--- config.mk ---
export PLATFORM = ihp-sg13g2
export DESIGN_NAME = sd_dat_response_rx
export DESIGN_NICKNAME = d
export VERILOG_FILES = /design/src/rtl/sd_dat_response_rx.sv
export SDC_FILE = /design/constraint.sdc
export NUM_CORES = 1
export LEC_CHECK = 0
export BUFFER_PORTS_ARGS = -buffer_cell sg13g2_buf_2
export CORE_AREA = 22 22 151 154
export CTS_CLUSTER_DIAMETER = 80
export DETAILED_ROUTE_END_ITERATION = 8
export DIE_AREA = 0 0 173 176
export GPL_ROUTABILITY_DRIVEN = 0
export PLACE_DENSITY_LB_ADDON = 0.05
export REMOVE_ABC_BUFFERS = 1
export SYNTH_ARGS = -nofsm -noshare
export SYNTH_HDL_FRONTEND = slang
export SYNTH_SLANG_ARGS = --single-unit
--- constraint.sdc ---
create_clock -name sd_clock -period 4.55 [get_ports sd_clock]
set_input_delay 0.6825 -clock sd_clock [delete_from_list [all_inputs] [get_ports sd_clock]]
set_output_delay 0.6825 -clock sd_clock [all_outputs]
set_load 0.05 [all_outputs]
--- src/rtl/sd_dat_response_rx.sv ---
`default_nettype none
// sd_dat_response_rx: receives the card's CRC-status token on DAT0 after a
// write block, tracks the busy period and reports a single registered result.
module sd_dat_response_rx #(
  parameter int CNT_W = 16
) (
  input  logic             sd_clock,
  input  logic             reset,
  input  logic             enable,
  input  logic             dat_in,
  input  logic [CNT_W-1:0] TIMEOUT_REG,
  input  logic [CNT_W-1:0] BUSY_TIMEOUT,
  output logic [2:0]       status,
  output logic             accepted,
  output logic             crc_error,
  output logic             write_error,
  output logic             frame_error,
  output logic             timeout,
  output logic             busy,
  output logic             done
);

  typedef enum logic [2:0] {
    IDLE       = 3'd0,
    WAIT_START = 3'd1,
    STATUS     = 3'd2,
    END_BIT    = 3'd3,
    BUSY       = 3'd4,
    DONE       = 3'd5
  } state_t;

  localparam logic [CNT_W-1:0] CNT_ONE = CNT_W'(1);

  state_t           state;
  logic [1:0]       bit_cnt;
  logic [CNT_W-1:0] cyc_cnt;
  logic [CNT_W-1:0] start_limit;
  logic [CNT_W-1:0] busy_limit;

  // A programmed limit of zero behaves like one: terminal count is 0.
  always_comb begin
    start_limit = (TIMEOUT_REG == '0)  ? '0 : TIMEOUT_REG - CNT_ONE;
    busy_limit  = (BUSY_TIMEOUT == '0) ? '0 : BUSY_TIMEOUT - CNT_ONE;
  end

  always_ff @(posedge sd_clock) begin
    if (!reset) begin
      state       <= IDLE;
      bit_cnt     <= 2'd0;
      cyc_cnt     <= '0;
      status      <= 3'b000;
      accepted    <= 1'b0;
      crc_error   <= 1'b0;
      write_error <= 1'b0;
      frame_error <= 1'b0;
      timeout     <= 1'b0;
      busy        <= 1'b0;
      done        <= 1'b0;
    end else begin
      done <= 1'b0;
      case (state)
        IDLE: begin
          busy <= 1'b0;
          if (enable) begin
            status      <= 3'b000;
            accepted    <= 1'b0;
            crc_error   <= 1'b0;
            write_error <= 1'b0;
            frame_error <= 1'b0;
            timeout     <= 1'b0;
            bit_cnt     <= 2'd0;
            cyc_cnt     <= '0;
            state       <= WAIT_START;
          end
        end

        WAIT_START: begin
          if (!dat_in) begin
            cyc_cnt <= '0;
            state   <= STATUS;
          end else if (cyc_cnt == start_limit) begin
            timeout <= 1'b1;
            done    <= 1'b1;
            state   <= DONE;
          end else begin
            cyc_cnt <= cyc_cnt + CNT_ONE;
          end
        end

        STATUS: begin
          status <= {status[1:0], dat_in};
          if (bit_cnt == 2'd2) begin
            bit_cnt <= 2'd0;
            state   <= END_BIT;
          end else begin
            bit_cnt <= bit_cnt + 2'd1;
          end
        end

        END_BIT: begin
          cyc_cnt <= '0;
          // A bad end bit or unknown token skips busy tracking entirely.
          if (!dat_in || !(status == 3'b010 || status == 3'b101 || status == 3'b110)) begin
            frame_error <= 1'b1;
            done        <= 1'b1;
            state       <= DONE;
          end else begin
            accepted    <= (status == 3'b010);
            crc_error   <= (status == 3'b101);
            write_error <= (status == 3'b110);
            busy        <= 1'b1;
            state       <= BUSY;
          end
        end

        BUSY: begin
          if (dat_in) begin
            busy  <= 1'b0;
            done  <= 1'b1;
            state <= DONE;
          end else if (cyc_cnt == busy_limit) begin
            busy    <= 1'b0;
            timeout <= 1'b1;
            done    <= 1'b1;
            state   <= DONE;
          end else begin
            cyc_cnt <= cyc_cnt + CNT_ONE;
          end
        end

        DONE: begin
          state <= IDLE;
        end

        default: begin
          busy  <= 1'b0;
          state <= IDLE;
        end
      endcase
    end
  end

endmodule
`default_nettype wire

Word-level counts from Yosys, hierarchy flattened
Cells that the tools add are included.
{"block": "word_totals", "register_bits": 31}
{"block": "classes", "n_addsub": 4, "eq_ne": 23, "n_mux": 45, "bitwise": 1, "reduce_logical": 20}
{"cell": "16-bit 2-to-1 mux", "n": 7}
{"cell": "16-bit case mux with 4 select lines", "n": 1}
{"cell": "16-bit equality test", "n": 2}
{"cell": "16-bit zero test", "n": 2}
{"cell": "16-bit by 1-bit subtractor with 16-bit output, second input constant", "n": 2}
{"cell": "3-bit 2-to-1 mux", "n": 7}
{"cell": "1-bit 2-to-1 mux", "n": 18}
{"cell": "2-bit inequality test, second input constant", "n": 9}
{"cell": "16-bit by 1-bit adder with 16-bit output, second input constant", "n": 1}
{"cell": "3-bit case mux with 5 select lines", "n": 1}
{"cell": "3-bit equality test, second input constant", "n": 4}
{"cell": "3-bit by 2-bit equality test with 1-bit output, second input constant", "n": 3}
{"cell": "3-bit inequality test, second input constant", "n": 3}
{"cell": "1-bit case mux with 3 select lines", "n": 3}
{"cell": "3-bit AND reduction", "n": 3}
{"cell": "1-bit case mux with 2 select lines", "n": 4}
{"cell": "3-bit case mux with 2 select lines", "n": 1}
{"cell": "6-bit AND reduction", "n": 1}
{"cell": "5-bit AND reduction", "n": 1}
{"cell": "2-bit 2-to-1 mux", "n": 2}
{"cell": "2-bit case mux with 2 select lines", "n": 1}
{"cell": "4-bit AND reduction", "n": 1}
{"cell": "2-bit nonzero test", "n": 2}
{"cell": "4-bit nonzero test", "n": 1}
{"cell": "10 further kinds", "n": 13}

Logic depth before layout (Yosys ltp)
Gate-level depths: netlist of run 1.
{"block": "depth", "ltp_word": 7, "ltp_mapped": 14}

Worst setup path after synthesis of run 1
Ideal clock, no wire load.
{"block": "synth_timing", "kind": "in2reg", "start": "input port BUSY_TIMEOUT[0]", "end": "register cyc_cnt[6]", "setup_ns": 0.128, "t_arrival_ns": 2.362, "required_ns": 4.422, "slack_ns": 2.060, "stages": 14, "n_path_buf": 4, "path_cell_list": "buf_4 -> or4_1 -> buf_4 -> nor4_1 -> mux2_1 -> a221oi_1 -> nand4_1 -> a221oi_1 -> a21oi_2 -> a21o_1 -> buf_8 -> buf_16 -> a21o_1 -> o21ai_1"}
{"block": "synth_via", "elab_chain_len": 5, "word_cells_on_any_way": 6, "cone_classes": "add/sub (1); eq/ne (2); mux (1); reduce/logical (2)"}
{"item": "from (decl)", "line": "12", "text": "input logic [CNT_W-1:0] BUSY_TIMEOUT,"}
{"item": "16-bit by 1-bit subtractor with 16-bit output / 16-bit zero test (equally long branches)", "line": "43", "text": "busy_limit = (BUSY_TIMEOUT == '0) ? '0 : BUSY_TIMEOUT - CNT_ONE;"}
{"item": "16-bit 2-to-1 mux *", "line": "43"}
{"item": "16-bit equality test *", "line": "121", "text": "end else if (cyc_cnt == busy_limit) begin"}
{"item": "2-bit inequality test (no line) *"}
{"item": "5-bit AND reduction (no line) *"}
{"item": "to (signal assigned)", "line": "86", "text": "cyc_cnt <= cyc_cnt + CNT_ONE;"}
{"item": "to (signal assigned)", "line": "127", "text": "cyc_cnt <= cyc_cnt + CNT_ONE;"}
{"item": "to (decl)", "line": "36", "text": "logic [CNT_W-1:0] cyc_cnt;"}
Mark *: on every way between the ends. The rest lies on a longest branch, timed or not.
A chain may end at the register's enable or synchronous reset.

Worst setup path after layout of run 1
{"block": "layout_timing", "start": "input port BUSY_TIMEOUT[0]", "end": "register cyc_cnt[13]"}
Same word-level chain as after synthesis.

==> out/results.txt, run 1 <==
Outcome = complete, no violations
Post-synth top area share = 23.3%
Clock H-tree levels = 3
Die W = 173 µm
Mapped Cells = 540
Clk Latency, worst-skew pair = 0.23 ns
Critical path type = input pin to flip-flop
Max Transition Viols Final = 0
Pre-antenna DRT Iters = 4
Hold Buf Count CTS = 0
CTS Root Cell = buf_4
Placed cells = 592
Fin nets = 639
Crit Reg-Reg Endpoint = cyc_cnt[15]
Worst Setup SP = BUSY_TIMEOUT[0]
Cell Pwr Density = 91.1 nW/µm²
RSZ-0062 raised after global routing = false
Top post-synthesis cells by area = dfrbpq_1, nor2_1, o21ai_1
# rows = 34
DR iter-0 viols = 158
Worst Clk Skew = 0.0108 ns
Commonest cells after routing, fill and taps aside = nor2_1, nand2_1, o21ai_1, buf_2, a21oi_1
Max-fanout violation count = 0
Die area = 30,400 µm²
Final hold vios = 0
Clock transition at path regs = 0.04 ns
Period utilization = 58.5%
Peak VDD IR = 0.00144 V
N_taps = 0
# DRC = 0
Total GRT Usage = 6.84%
FF+latch area = 1520 µm²
Worst hold slack = 0.303 ns
Ant diodes = 0
Setup-failing EPs final = 0
Final Non-Filler Cells = 602
Avg Cell Area, Syn = 12.1 µm²
Via density = 6.36
Worst R2R Setup Slack = 2.38 ns
Seq/Total Area, Yosys = 23.3%
Worst slew pin tran = 0.342 ns
Required time of the critical path = 4.63 ns
Ratio of cells with drive above 1 in the final layout = 11.1%
CP startpoint kind = input pin
Synth cell types = 37
Leakage = 607 nW
Synth Register Bits = 31
Most common cell after layout, fill and taps aside = nor2_1
Min Clock Period, post-route = 2.66 ns
DP HPWL = 12.5 mm
Predominant post-synthesis flop cell = dfrbpq_1
Reg2reg path depth = 11
Io pins = 46
Postcts setup bufs = 0
CP endpoint kind = flip-flop
Yosys warnings = 1
Routed wire length = 15.2 mm
Synthesis-to-layout area growth = 6.14%
Largest net degree at the start of global routing = 9
IO Port Bufs = 45
Relative slew slack = 86.3%
Starting Density = 39.5%
Total Neg Setup Slack = 0 ns
Core area = 16,500 µm²
Clock Tree Buf Depth = 2
Clock sinks = 31
Vias in the first global route = 3,807
Mapped cell area = 6530 µm²
Multi-input logic area = 4300 µm²
Worst path arrival time = 2.74 ns
Placed Area = 6800 µm²
Antenna Nets Post-Route = 0
Post-synth top area cell = dfrbpq_1
Wire length per cell = 25.2 µm
Min-Delay Path Class = flip-flop to flip-flop
Fill cells = 1,126
Initial antenna violation count = 0
CP endpoint = cyc_cnt[13]
Fmax = 376 MHz
Post-route cell area = 6930 µm²
CTS resizes = 0
DR vias = 3,831
Total congestion overflow = 0
CTS tree = built
CP max FO = 8
First-pass GRT wire length = 24.2 mm
Maxcap violations = 0
Inserted Clock Buffers = 9
RR Startpoint = cyc_cnt[1]
Die Y = 176 µm
==> power by group <==
part	internal, W	switching [W]	total, W
registers	0.000374	0.00000329	0.000377
logic	0.0000422	0.0000682	0.000110
clock network	0.0000729	0.0000704	0.000144
==> final cells by class <==
cell class | instances | area share, %
Multi-Input combinational cell | 430 | 62.0
Clock inverter | 1 | 0.0785
Tie cell | 31 | 3.25
Sequential cell | 31 | 21.9
Inverter | 28 | 2.20
Timing Repair Buffer | 72 | 8.71
Clock buffer | 9 | 1.88
==> kinds of logic after synthesis <==
kind of cell	synth area share, %
AO/OA/AOI/OAI	22.1
XOR/XNOR	2.67
buffers and inverters	10.9
flip-flops	23.3
multiplexers	2.22
other	0.111
AND/OR/NAND/NOR	38.8
==> worst min-delay path by stage <==
stage,start,cells after the start,slack (ns),endpoint
after global placement,crc_error,2,0.29,crc_error
after global routing,frame_error,2,0.32,frame_error
after detailed placement,write_error,2,0.30,write_error
final,timeout,2,0.30,timeout
after floorplan,cyc_cnt[4],2,0.30,cyc_cnt[4]
after CTS,write_error,2,0.31,write_error
==> synth_stat cells, types with 2 or more instances <==
master,number
dfrbpq_1,31
or3_1,6
nor3_2,2
nor3_1,17
a21oi_1,40
or2_1,7
nand4_1,11
xnor2_1,9
nand2_2,2
mux2_1,8
o21ai_1,45
and2_1,7
buf_8,4
nand3_1,20
buf_1,25
a221oi_1,14
and4_1,5
nand2b_1,28
inv_1,28
nand3b_1,7
nor2b_1,13
a21o_1,22
and3_1,5
nor2_1,63
nor4_1,14
xor2_1,3
or4_1,7
nand2_1,51
buf_4,10
nor4_2,5
a22oi_1,15
a21oi_2,2
buf_2,10
==> sequential cells by signal, indices dropped and copies added, names as in the netlist <==
register / count
status: 3
crc_error: 1
done: 1
state: 3
cyc_cnt: 16
frame_error: 1
write_error: 1
bit_cnt: 2
accepted: 1
busy: 1
timeout: 1
==> worst max-delay path: stages <==
cell      delay [ns]
buf_2           0.06
buf_1           0.14
or4_1           0.32
nor3_2          0.26
nand2_2         0.14
and3_1          0.11
o21ai_1         0.09
a221oi_1        0.14
a21oi_2         0.15
a21o_1          0.15
buf_1           0.19
nand4_1         0.15
a221oi_1        0.16
==> layer usage <==
layer   share of wire (%)  track usage [%]  wire length, µm
Metal4                4.1                0              629
Metal3                 45             10.7             6900
Metal5                  0                0                0
Metal2                 50             17.4             7670
==> metrics by stage <==
stage / setup slack (ns) / power (W) / util [%]
floorplan: 2.13 / 0.000445 / -
global placement: 1.73 / 0.000490 / 41.1
detailed placement: 1.68 / 0.000491 / 41.1
CTS: 1.91 / 0.000635 / 41.9
global route: 1.74 / 0.000660 / 41.9
finish: 1.89 / 0.000631 / 41.9
(Power assumes the default switching activity.)
==> run 2: changes to the inputs <==
--- a/config.mk
+++ b/config.mk
@@ -5,11 +5,12 @@
 export SDC_FILE = /design/constraint.sdc
 export NUM_CORES = 1
 export LEC_CHECK = 0
+export ABC_AREA = 1
 export BUFFER_PORTS_ARGS = -buffer_cell sg13g2_buf_2
-export CORE_AREA = 22 22 151 154
+export CORE_AREA = 22 22 139 142
 export CTS_CLUSTER_DIAMETER = 80
 export DETAILED_ROUTE_END_ITERATION = 8
-export DIE_AREA = 0 0 173 176
+export DIE_AREA = 0 0 161 164
 export GPL_ROUTABILITY_DRIVEN = 0
 export PLACE_DENSITY_LB_ADDON = 0.05
 export REMOVE_ABC_BUFFERS = 1
==> constraint.sdc (replaced) <==
create_clock -name sd_clock -period 2.55 [get_ports sd_clock]
set_input_delay 0.3825 -clock sd_clock [delete_from_list [all_inputs] [get_ports sd_clock]]
set_output_delay 0.3825 -clock sd_clock [all_outputs]
set_load 0.05 [all_outputs]
==> out/results.txt, run 2 <==
CTS Root Cell = buf_4
DR WL Metal3 = 4.77 mm (-31%)
Wire length on Metal4 = 220 µm (-65%)
Post-route cell area = 6060 µm² (-13%)
CP endpoint kind = flip-flop
Leakage = 488 nW (-19%)
Mapped Cells = 471 (-13%)
Yosys warnings = 1 (unchanged)
Hold Crit Start = timeout
Most common cell after layout, fill and taps aside = nand2_1
Most common cell in the synthesized netlist = nand2_1
RR Startpoint = cyc_cnt[1]
Max reg flops = 16 (unchanged)
Fin nets = 605 (-5.3%)
Wire length per cell = 19.3 µm (-24%)
Critical path type = input pin to flip-flop
Postcts setup bufs = 0 (unchanged)
Worst Clk Skew = 0.00414 ns (-0.00670 ns)
Ratio of cells with drive above 1 in the final layout = 13.4% (+2.3 points)
Crit-path slowest cell = nor3_1
Hold Crit Depth = 2 (unchanged)
Synth cell types = 27 (-27%)
Clk Latency, worst-skew pair = 0.23 ns (about the same)
Uppermost layer routed = Metal4
Design Power = 0.00216 W (+240%)
Worst R2R Setup Slack = 0.38 ns (-2.00 ns)
Synthesis-to-layout area growth = 14.5%
CTS tree = built
Max Transition Viols Final = 0 (unchanged)
Min-Delay Path Class = flip-flop to flip-flop
Cell Pwr Density = 356 nW/µm² (+290%)
Synth Register Bits = 31 (unchanged)
Relative slew slack = 83.4% (-2.9 points)
DP HPWL = 9.34 mm (-25%)
Placed Area = 5910 µm² (-13%)
Final Non-Filler Cells = 568 (-5.6%)
Placed cells = 558 (-5.7%)
Fmax = 439 MHz
Pre-antenna DRT Iters = 4 (unchanged)
Maxcap violations = 0 (unchanged)
IO Port Bufs = 45 (unchanged)
Seq/Total Area, Yosys = 28.7% (+5.4 points)
Biggest register = cyc_cnt
Post-synth top area cell = dfrbpq_1
Avg Cell Area, Syn = 11.2 µm² (-7.1%)
Inserted Clock Buffers = 9 (unchanged)
Vias in the first global route = 3,031 (-20%)
Predominant post-synthesis flop cell = dfrbpq_1
Core area = 13,700 µm² (-17%)
Hold Buf Count CTS = 0 (unchanged)
Clock Tree Buf Depth = 2 (unchanged)
Delay-heaviest family, CP = simple AND/OR/NAND/NOR gates
Post-synth top area share = 28.7% (+5.4 points)
Via density = 5.26 (-17%)
Clock sinks = 31 (unchanged)
Clock transition at path regs = 0.04 ns (about the same)
Required time of the critical path = 2.67 ns (-1.96 ns)
WL Metal2 = 5.95 mm (-22%)
Min Clock Period, post-route = 2.28 ns
CP startpoint kind = input pin
Ant diodes = 0 (unchanged)
Synth top cells by count = nand2_1, nor2_1, nand3_1, inv_1, dfrbpq_1
Fill cells = 919 (-18%)
Outcome = complete, no violations
DR vias = 2,988 (-22%)
Worst path arrival time = 2.40 ns (-0.34 ns)
# rows = 31 (-8.8%)
RSZ-0062 raised after global routing = false
First-pass GRT wire length = 17.6 mm (-27%)
Final hold vios = 0 (unchanged)
N_taps = 0 (unchanged)
Most used cell, CP = nand2_1
Worst path cell trace = buf_2 > nor3_1 > nand3_1 > buf_1 > nor4_2 > nand2_1 > nor2b_1 > nand2_1 > nand3_1 > nand2_1 > nor2_1 > nand2_1 > nor2_1 > nand2_1 > nand2_1 > a21oi_2 > and2_1 > buf_2 > nor2_1 > nor2_1
Die Y = 164 µm (-6.8%)
Routed wire length = 10.9 mm (-28%)
# DRC = 0 (unchanged)
Largest net degree at the start of global routing = 9 (unchanged)
Biggest regs = cyc_cnt x16, state x3, status x3
CP max FO = 8 (unchanged)
Worst slew pin tran = 0.416 ns (+0.0736 ns)
Clock H-tree levels = 3 (unchanged)
Die area = 26,400 µm² (-13%)
Max-fanout violation count = 0 (unchanged)
Io pins = 46 (unchanged)
Period utilization = 89.4%
DR iter-0 viols = 103 (-35%)
Min-Delay Endpoint = timeout
Total congestion overflow = 0 (unchanged)
Top post-synthesis cells by area = dfrbpq_1, nand2_1, nand3_1
Reg2reg path depth = 23 (+12)
Setup-failing EPs final = 0 (unchanged)
Worst Path Buf+Inv = 3 (unchanged)
Starting Density = 38.7% (-0.79 points)
Initial antenna violation count = 0 (unchanged)
Crit-path max cell delay = 0.14 ns (-0.18 ns)
Crit Reg-Reg Endpoint = cyc_cnt[15]
Mapped cell area = 5290 µm² (-19%)
Die W = 161 µm (-6.9%)
Peak VDD IR = 0.0101 V (+600%)
Commonest cells after routing, fill and taps aside = nand2_1, nor2_1, nand3_1
Total Neg Setup Slack = 0 ns (unchanged)
Antenna Nets Post-Route = 0 (unchanged)
Total GRT Usage = 5.89% (-0.95 points)
-- run 2: changes by cell type in the layout (fill, tap and decap cells not counted), moves of 20 or more --
cell / before / now
inv_1: 29 / 55
xnor2_1: 9 / 29
o21ai_1: 45 / 16
nand3_1: 20 / 58
a21o_1: 22 / 0
a21oi_1: 40 / 19
nand2_1: 51 / 123
-- run 2: cell families (layout without fill, tap and decap cells) --
kind of cell | count (synthesis) | in the layout | share of synthesized area (%)
simple gates | 300 | 300 | 46.2
compound gates | 40 | 40 | 7.09
xor+xnor | 30 | 30 | 8.23
other cells | 1 | 31 | 0.137
flops | 31 | 31 | 28.7
buf+inv | 69 | 136 | 9.60
-- run 2: final cells by class --
cell class              count  area (µm²)  share of cell area, %
multi-input cells         370        3280                   54.1
clock buffers               9         131                   2.16
flip-flops and latches     31        1520                   25.1
tie cells                  31         225                   3.71
inverters                  54         294                   4.85
repair buffers             72         610                   10.1
clock inverters             1        5.44                 0.0898
-- run 2: through the flow --
step	worst slack, ns	utilization [%]	hold WS, ns
CTS	0.174	44.2	0.313
global route	0.000695	44.3	0.322
detailed placement	-0.0607	43.2	0.302
global placement	-0.0570	43.2	0.298
floorplan	-0.365	-	0.282
finish	0.271	44.3	0.306
-- run 2: worst max-delay path by stage --
| stage | from | to | cells past startpoint |
|---|---|---|---|
| after floorplan | TIMEOUT_REG[0] | cyc_cnt[10] | 14 |
| after detailed placement | BUSY_TIMEOUT[0] | cyc_cnt[8] | 20 |
| after global placement | BUSY_TIMEOUT[0] | cyc_cnt[8] | 20 |
| after global routing | BUSY_TIMEOUT[0] | cyc_cnt[8] | 21 |
| after CTS | BUSY_TIMEOUT[0] | cyc_cnt[8] | 20 |
| final | BUSY_TIMEOUT[0] | cyc_cnt[8] | 20 |
-- run 2: what timing repair did --
item / in CTS / in global routing
endpoints found under the setup margin: 0 / 15
hold endpoints to repair: 0 / 0
resized for setup: 0 / 2
-- run 2: report_power, final --
part           internal [W]  total, W  switching, W
logic              0.000359  0.000927      0.000568
clock network      0.000130  0.000251      0.000120
registers          0.000872  0.000978      0.000106
total               0.00136   0.00216      0.000794
-- run 2: worst reg2reg max path: cells and delay by family (launching register included) --
kind                   cells  stage delay (ns)
DFF                        1             0.25
buffers and inverters      4             0.24
and+or+nand+nor           17             1.45
AOI/OAI and AO/OA          2             0.14
-- run 2: metal layers --
layer   track usage (%)  vias to the layer above
Metal3             8.90                       33
Metal2             15.5                     1276
Metal5                0                        -
Metal4                0                        0
Metal1                -                     1679
==> run 3: changes to the inputs <==
==> constraint.sdc (replaced) <==
create_clock -name sd_clock -period 2.8 [get_ports sd_clock]
set_input_delay 0.42 -clock sd_clock [delete_from_list [all_inputs] [get_ports sd_clock]]
set_output_delay 0.42 -clock sd_clock [all_outputs]
set_load 0.05 [all_outputs]
==> out/results.txt, run 3 (same netlist as run 2, synthesis figures left out) <==
Clock H-tree levels = 3 (unchanged)
Worst path arrival time = 2.56 ns (+0.16 ns)
Postcts setup bufs = 0 (unchanged)
IO Port Bufs = 45 (unchanged)
Initial antenna violation count = 0 (unchanged)
First-pass GRT wire length = 17.8 mm (+0.73%)
Pre-antenna DRT Iters = 4 (unchanged)
Clk Latency, worst-skew pair = 0.23 ns (about the same)
Fill cells = 907 (-1.3%)
Biggest regs = cyc_cnt x16, state x3, status x3
DR vias = 2,954 (-1.1%)
Commonest cells after routing, fill and taps aside = nand2_1, nor2_1, nand3_1
Wire length per cell = 19.6 µm (+1.7%)
Inserted Clock Buffers = 9 (unchanged)
Worst R2R Setup Slack = 0.63 ns (+0.25 ns)
Fmax = 409 MHz
Placed Area = 5880 µm² (-0.43%)
RSZ-0062 raised after global routing = false
Total GRT Usage = 5.95% (+0.057 points)
Starting Density = 38.7% (unchanged)
Min-Delay Path Class = flip-flop to flip-flop
Peak VDD IR = 0.00478 V (-53%)
CTS resizes = 0 (unchanged)
FF+latch area = 1520 µm² (unchanged)
CP startpoint kind = input pin
CTS tree = built
Total congestion overflow = 0 (unchanged)
Required time of the critical path = 2.91 ns (+0.24 ns)
Io pins = 46 (unchanged)
Worst Clk Skew = 0.00466 ns (+0.000516 ns)
Via density = 5.23 (-0.61%)
DR iter-0 viols = 138 (+34%)
Clock transition at path regs = 0.04 ns (about the same)
Die area = 26,400 µm² (unchanged)
Cell Pwr Density = 325 nW/µm² (-8.7%)
Outcome = complete, no violations
# DRC = 0 (unchanged)
Max-fanout violation count = 0 (unchanged)
Die Y = 164 µm (unchanged)
CP max FO = 8 (unchanged)
Worst slew pin tran = 0.369 ns (-0.0471 ns)
RR Startpoint = cyc_cnt[1]
N_taps = 0 (unchanged)
Routed wire length = 11.1 mm (+1.1%)
Die W = 161 µm (unchanged)
Hold Crit Depth = 2 (unchanged)
Clock Tree Buf Depth = 2 (unchanged)
Largest net degree at the start of global routing = 9 (unchanged)
Synthesis-to-layout area growth = 13.7%
Maxcap violations = 0 (unchanged)
Min-Delay Endpoint = busy
Clock sinks = 31 (unchanged)
Crit Reg-Reg Endpoint = cyc_cnt[15]
Reg2reg path depth = 23 (unchanged)
Util after Layout = 44.0% (-0.32 points)
Max reg flops = 16 (unchanged)
Ant diodes = 0 (unchanged)
Most common cell after layout, fill and taps aside = nand2_1
Biggest register = cyc_cnt
Period utilization = 87.4%
Hold Crit Start = busy
# rows = 31 (unchanged)
Hold Buf Count CTS = 0 (unchanged)
Min Clock Period, post-route = 2.45 ns
Relative slew slack = 85.3% (+1.9 points)
CP endpoint kind = flip-flop
Multi-input logic area = 3260 µm² (-0.55%)
Antenna Nets Post-Route = 0 (unchanged)
CTS Root Cell = buf_4
Vias in the first global route = 3,008 (-0.76%)
Leakage = 490 nW (+0.44%)
Max Transition Viols Final = 0 (unchanged)
DP HPWL = 9.48 mm (+1.4%)
Fin nets = 602 (-0.50%)
Critical path type = input pin to flip-flop
Post-route cell area = 6020 µm² (-0.72%)
Core area = 13,700 µm² (unchanged)
Final hold vios = 0 (unchanged)
Ratio of cells with drive above 1 in the final layout = 12.7% (-0.64 points)
Setup-failing EPs final = 0 (unchanged)
[run 3: changes by cell type in the layout (fill, tap and decap cells not counted), sizes merged]
cell  change
buf       -3
[run 3: how the worst max path moves through the flow]
| stage | depth (start not counted) | end | start | slack, ns |
|---|---|---|---|---|
| CTS | 19 | cyc_cnt[13] | TIMEOUT_REG[0] | 0.37 |
| finish | 19 | cyc_cnt[13] | TIMEOUT_REG[0] | 0.35 |
| global placement | 21 | cyc_cnt[13] | BUSY_TIMEOUT[0] | 0.25 |
| global route | 19 | cyc_cnt[11] | TIMEOUT_REG[0] | 0.12 |
| floorplan | 14 | cyc_cnt[10] | TIMEOUT_REG[0] | -0.15 |
| detailed placement | 19 | cyc_cnt[11] | TIMEOUT_REG[0] | 0.14 |
[run 3: power by group]
group / internal [W] / total [W] / switching [W]
logic: 0.000325 / 0.000838 / 0.000514
clock network: 0.000118 / 0.000223 / 0.000105
registers: 0.000795 / 0.000892 / 0.0000971
[run 3: final cells by class]
class,instances,area share (%)
clock inverter,1,0.0905
clock buffer,9,2.17
sequential,31,25.2
timing repair buffer,69,9.71
multi-input combinational,370,54.2
inverter,54,4.89
tie,31,3.74
[run 3: critical path: stages]
cell and delay [ns]:
buf_2 0.07, nor2_2 0.11, nand4_1 0.16, nor3_2 0.13, nand4_1 0.20, nor3_2 0.13, nand3_1 0.09, buf_1 0.14
buf_1 0.17, o21ai_1 0.08, xnor2_1 0.08, nor2_1 0.07, nand2_1 0.06, nor2_2 0.07, nand3_1 0.16, and2_1 0.14
buf_1 0.15, nor2_1 0.08, nor2_1 0.05
[run 3: metrics by stage]
step	TNS, ns	hold slack (ns)	cells	power, W	setup WS [ns]
global route	0	0.334	565	0.00212	0.125
CTS	0	0.311	565	0.00198	0.373
global placement	0	0.294	555	0.00174	0.249
detailed placement	0	0.299	555	0.00174	0.143
finish	0	0.306	565	0.00195	0.354
floorplan	-2.22	0.282	486	0.00150	-0.152
[run 3: routing by layer]
layer	up-vias	GRT usage (%)	routed length (µm)
Metal5	-	0	0
Metal4	0	0	308
Metal3	47	8.49	4590
Metal2	1237	16.4	6160
Metal1	1670	-	-
